[config.mk]
export PLATFORM = asap7
export DESIGN_NAME = memory_access
export DESIGN_NICKNAME = d
export VERILOG_FILES = /design/src/rtl/mips_pkg.sv /design/src/rtl/load_extract.sv /design/src/rtl/memory_access.sv
export SDC_FILE = /design/constraint.sdc
export NUM_CORES = 1
export LEC_CHECK = 0
export BUFFER_PORTS_ARGS = -buffer_cell BUFx4_ASAP7_75t_R
export CAP_MARGIN = 10
export CORE_MARGIN = 2.5
export CORE_UTILIZATION = 46
export CORNER = WC
export DETAILED_ROUTE_END_ITERATION = 16
export GPL_TIMING_DRIVEN = 0
export PLACE_DENSITY = 0.83
export SLEW_MARGIN = 40
export SYNTH_ARGS = -nofsm -noshare
export SYNTH_HDL_FRONTEND = slang
export SYNTH_SLANG_ARGS = --single-unit
[constraint.sdc]
# times in ps, capacitances in fF
create_clock -name clk -period 530 [get_ports clk]
set_input_delay 53 -clock clk [delete_from_list [all_inputs] [get_ports clk]]
set_output_delay 53 -clock clk [all_outputs]
set_load 10 [all_outputs]
[src/rtl/mips_pkg.sv]
// Shared MEM-stage definitions: control field positions, access sizes, FSM states.
package mips_pkg;

  localparam int unsigned M_READ          = 3;
  localparam int unsigned M_WRITE         = 2;
  localparam int unsigned M_SIZE_LSB      = 0;
  localparam int unsigned TIMEOUT_DEFAULT = 16;

  typedef enum logic [1:0] {
    SZ_WORD  = 2'b00,
    SZ_HALF  = 2'b01,
    SZ_BYTE  = 2'b10,
    SZ_BYTEU = 2'b11
  } size_e;

  typedef enum logic {
    S_IDLE = 1'b0,
    S_WAIT = 1'b1
  } state_e;

  // Natural alignment: words on 4-byte, halves on 2-byte, bytes anywhere.
  function automatic logic is_aligned(input size_e size, input logic [1:0] off);
    case (size)
      SZ_WORD: return off == 2'b00;
      SZ_HALF: return !off[0];
      default: return 1'b1;
    endcase
  endfunction

endpackage

[src/rtl/load_extract.sv]
// Selects the addressed little-endian lane of a read word and extends it to 32 bits.
module load_extract
  import mips_pkg::*;
(
  input  logic [31:0] mem_rdata,
  input  logic [1:0]  addr,
  input  size_e       size,
  output logic [31:0] data
);

  logic [7:0]  byte_v;
  logic [15:0] half_v;

  // Lane pick followed by sign or zero extension.
  always_comb begin
    byte_v = mem_rdata[{addr, 3'b000} +: 8];
    half_v = mem_rdata[{addr[1], 4'b0000} +: 16];
    case (size)
      SZ_WORD:  data = mem_rdata;
      SZ_HALF:  data = {{16{half_v[15]}}, half_v};
      SZ_BYTE:  data = {{24{byte_v[7]}}, byte_v};
      default:  data = {24'h000000, byte_v};
    endcase
  end

endmodule

[src/rtl/memory_access.sv]
// MEM stage: issues data-memory requests, stalls the pipeline while waiting,
// aborts on timeout and registers results toward WB.
module memory_access
  import mips_pkg::*;
#(
  parameter int unsigned TIMEOUT = TIMEOUT_DEFAULT
) (
  input  logic        clk,
  input  logic        rst,
  input  logic [31:0] res,
  input  logic [31:0] write_data_ex,
  input  logic [4:0]  write_register_ex,
  input  logic [3:0]  m_MEM,
  input  logic [1:0]  wb_MEM,
  input  logic        mem_ack,
  input  logic [31:0] mem_rdata,
  output logic        mem_req,
  output logic        mem_we,
  output logic [31:0] mem_addr,
  output logic [31:0] mem_wdata,
  output logic [3:0]  mem_be,
  output logic        stall_mem,
  output logic        addr_err,
  output logic        bus_err,
  output logic [31:0] read_data_wb,
  output logic [31:0] alu_res_wb,
  output logic [4:0]  rd_WB,
  output logic [1:0]  wb_WB
);

  localparam int unsigned CW = $clog2(TIMEOUT + 1);

  state_e        state, state_n;
  logic [CW-1:0] cnt, cnt_n;
  logic          timeout;
  logic          mem_read, mem_write, access, aligned, legal, misaligned_idle;
  size_e         mem_size;
  logic [31:0]   load_data;

  assign mem_read        = m_MEM[M_READ];
  assign mem_write       = m_MEM[M_WRITE];
  assign mem_size        = size_e'(m_MEM[M_SIZE_LSB +: 2]);
  assign access          = mem_read | mem_write;
  assign aligned         = is_aligned(mem_size, res[1:0]);
  assign legal           = access & aligned;
  assign misaligned_idle = (state == S_IDLE) & access & !aligned;

  load_extract u_load_extract (
    .mem_rdata (mem_rdata),
    .addr      (res[1:0]),
    .size      (mem_size),
    .data      (load_data)
  );

  // Next state, wait counter and request/stall handshake.
  always_comb begin
    state_n   = state;
    cnt_n     = cnt;
    mem_req   = 1'b0;
    stall_mem = 1'b0;
    timeout   = 1'b0;
    case (state)
      S_IDLE: begin
        if (legal) begin
          mem_req   = 1'b1;
          stall_mem = !mem_ack;
          if (!mem_ack) begin
            state_n = S_WAIT;
            cnt_n   = '0;
          end
        end
      end
      S_WAIT: begin
        if (cnt == CW'(TIMEOUT)) begin
          // Abort cycle: request dropped, stall released, late acks ignored.
          timeout = 1'b1;
          state_n = S_IDLE;
          cnt_n   = '0;
        end else begin
          mem_req   = 1'b1;
          stall_mem = !mem_ack;
          if (mem_ack) state_n = S_IDLE;
          else         cnt_n   = cnt + CW'(1);
        end
      end
      default: state_n = S_IDLE;
    endcase
  end

  // Request address, write enable, byte enables and lane-replicated store data.
  always_comb begin
    mem_addr = {res[31:2], 2'b00};
    mem_we   = mem_req & mem_write & !mem_read;
    case (mem_size)
      SZ_WORD: begin
        mem_be    = 4'b1111;
        mem_wdata = write_data_ex;
      end
      SZ_HALF: begin
        mem_be    = res[1] ? 4'b1100 : 4'b0011;
        mem_wdata = {2{write_data_ex[15:0]}};
      end
      default: begin
        mem_be    = 4'b0001 << res[1:0];
        mem_wdata = {4{write_data_ex[7:0]}};
      end
    endcase
  end

  // FSM state and wait counter.
  always_ff @(posedge clk) begin
    if (rst) begin
      state <= S_IDLE;
      cnt   <= '0;
    end else begin
      state <= state_n;
      cnt   <= cnt_n;
    end
  end

  // WB pipeline register and error pulses.
  always_ff @(posedge clk) begin
    if (rst) begin
      read_data_wb <= '0;
      alu_res_wb   <= '0;
      rd_WB        <= '0;
      wb_WB        <= '0;
      addr_err     <= 1'b0;
      bus_err      <= 1'b0;
    end else begin
      read_data_wb <= load_data;
      alu_res_wb   <= res;
      rd_WB        <= write_register_ex;
      addr_err     <= misaligned_idle;
      bus_err      <= timeout;
      if (stall_mem || misaligned_idle || timeout) wb_WB <= '0;
      else                                          wb_WB <= wb_MEM;
    end
  end

endmodule

==> results.json <==
{
  "ir_drop_uv": 3280,
  "setup_viol": 0,
  "yosysWarningCount": 1,
  "grt_pass1_wl_um": 2730,
  "wl_um": 1960,
  "leakagePower_uw": 1.24,
  "drc_errors": 0,
  "cts_tree": "done",
  "synth.cells.most_frequent": "AND2x2, INVx1, DFFHQNx1",
  "ys_async_sr_fraction_pct": 0,
  "slowest_stage": "DFFHQNx2",
  "clk_pin_slew_ps": 35,
  "area_growth_pct": 59.6,
  "first_global_vias": 4747,
  "post-route-period-util_pct": 96.5,
  "synth_seq_cells": 79,
  "root_buffer": "BUFx4",
  "maxSlewHeadroom_pct": 69.3,
  "viasPerCell": 5.87,
  "max_stage_delay_ps": 105,
  "hpwl_um": 1710,
  "detail_route.iter0.violations": 89,
  "overflow": 0,
  "cts_max_path_buffers": 2,
  "yosys-top-cells-area": "DFFHQNx1, AND2x2, OA21x2, BUFx2, AO21x1",
  "synth_top_cell_by_area": "DFFHQNx1",
  "dp.cells": 804,
  "drt_pre_antenna_iters": 4,
  "wl_per_cell_um": 2.27,
  "r2r_start": "state",
  "crit_chain": "INVx3 -> NAND2x1 -> OR5x1 -> BUFx3 -> AND3x1 -> AND3x1 -> BUFx4",
  "grt_max_degree": 13,
  "start_kind": "flop",
  "final_cells": 862,
  "clk_latency_ps": 90,
  "hold_path.class": "in -> reg",
  "layout-drive-gt1-share_pct": 65.4,
  "crit_type": "reg -> out",
  "r2r_cells": 6,
  "place_congestion": 0.603,
  "arrival_ps": 458,
  "crit_end": "mem_we",
  "nNetsFinal": 891,
  "fin_area_sq_um": 87.1,
  "io_pins": 254,
  "ys_types": 24,
  "setup_ws_ps": 18.5,
  "hold_viol": 0,
  "io_buffer_count": 249,
  "tightest_slew_ps": 98.3,
  "coreArea_sq_um": 114,
  "clock_sinks": 79,
  "htree_num_levels": 3,
  "start_util_pct": 48.0,
  "setup.worst_path.start": "state",
  "reg2reg_setup_slack_ps": 145,
  "status": "finished, final reports clean",
  "cpMostUsedCell": "AND3x1",
  "ant_nets": 0,
  "die_area_sq_um": 252,
  "ys_seq_area_share_pct": 42.2,
  "timing.fmax_mhz": 1960,
  "synth.avg_cell_area_sq_um": 0.115,
  "diodes": 0,
  "synth_top_area_share_pct": 42.2,
  "required_ps": 477,
  "path_max_fanout": 7,
  "final_max_slew_viol_count": 0,
  "die_w_um": 15.9,
  "numCtsBuffers": 9,
  "power_density_mw_per_mm2": 4500,
  "cp-end-kind": "output pin",
  "maxCapViolations": 0,
  "syn_area_sq_um": 54.6,
  "placed_area_sq_um": 82.3,
  "via_count": 5056,
  "die_h_um": 15.9,
  "min_period_ps": 511,
  "synth_ff_type": "DFFHQNx1",
  "track_usage_pct": 8.84,
  "p_total_uw": 392,
  "holdWs_ps": 19.5,
  "r2r-end": "cnt[4]",
  "synth_cells": 476,
  "post-place-ws_ps": 86.1,
  "row_count": 39,
  "finClkSkew_ps": 5.67
}
-- metal layers --
layer  global-route usage (%)  wire length [um]
M7                          0                 0
M2                       15.1               586
M6                          0                 0
M5                       3.89               162
M3                       15.2               748
M4                       10.1               462
-- flip-flops by register name (all words and copies together) (netlist names) --
signal,cells
state,1
read_data_wb,32
rd_WB,5
wb_WB,2
addr_err,1
bus_err,1
alu_res_wb,32
cnt,5
-- worst max-delay path: cells and delay by family (launching register included) --
family	cells	cell delay (ps)
AND/OR/NAND/NOR	4	148
buffers and inverters	3	113
flip-flops	1	105
-- logic make-up (layout without fill, tap and decap cells) --
logic type,Yosys count,count (layout),share of synthesized area (%)
simple gates,130,130,21.1
compound gates,111,111,20.3
flops,79,79,42.2
other cells,1,2,0.0802
buf+inv,155,462,16.3
-- area by class of cell --
class                           instances  area [sq um]
Timing Repair Buffer                  293          28.6
Fill cell                             561          26.6
Sequential cell                        79          23.1
Multi-Input combinational cell        241          22.6
Buffer                                 66          4.99
Inverter                               89          3.92
Tap cell                               78          2.27
Clock buffer                           12          1.40
Clock inverter                          2         0.175
Tie cell                                2        0.0875
-- cell usage in the layout (no fill, tap or decap) --
cell type / synthesis / final
AND2x2: 88 / 88
AND3x1: 5 / 5
AND4x1: 3 / 3
AND5x1: 1 / 1
AO21x1: 44 / 44
AO32x1: 10 / 10
AOI21x1: 7 / 7
AOI22x1: 2 / 2
BUFx10: 0 / 2
BUFx2: 62 / 107
BUFx3: 2 / 2
BUFx4: 0 / 258
BUFx6f: 2 / 2
DFFHQNx1: 79 / 78
DFFHQNx2: 0 / 1
INVx1: 88 / 88
INVx3: 1 / 2
INVx5: 0 / 1
NAND2x1: 6 / 6
NOR2x1: 7 / 7
OA211x2: 2 / 2
OA21x2: 45 / 45
OAI21x1: 1 / 1
OR2x2: 3 / 3
OR3x1: 14 / 14
OR4x1: 2 / 2
OR5x1: 1 / 1
TIELOx1: 1 / 2
-- report_power, final --
group,switching [uW],total [uW],internal [uW]
registers,2.15,148,146
clock network,44.1,83.5,39.3
logic,93.5,160,65.7
-- through the flow --
stage | utilization, % | setup TNS [ps]
2_1_floorplan | - | 0
3_3_place_gp | 72.4 | 0
3_5_place_dp | 72.4 | 0
4_1_cts | 74.8 | 0
5_1_grt | 76.6 | -0.432
6_report | 76.6 | 0
-- worst min-delay path by stage --
stage / start / endpoint / slack, ps / depth (start not counted)
global route: rst / cnt[1] / 17 / 3
finish: rst / cnt[1] / 19 / 3
CTS: res[20] / alu_res_wb[20] / 0.003 / 2
detailed placement: res[0] / alu_res_wb[0] / 93 / 2
floorplan: wb_MEM[0] / wb_WB[0] / 57 / 1
global placement: res[0] / alu_res_wb[0] / 93 / 2
-- timing repair --
| action | in CTS | in global routing |
|---|---|---|
| hold buffers | 15 | 24 |
| endpoints found under the setup margin | 1 | 1 |
| endpoints found under the hold margin | 16 | 24 |
| setup buffers | 1 | 4 |
| resized for setup | 1 | 0 |
(Power assumes the default switching activity.)
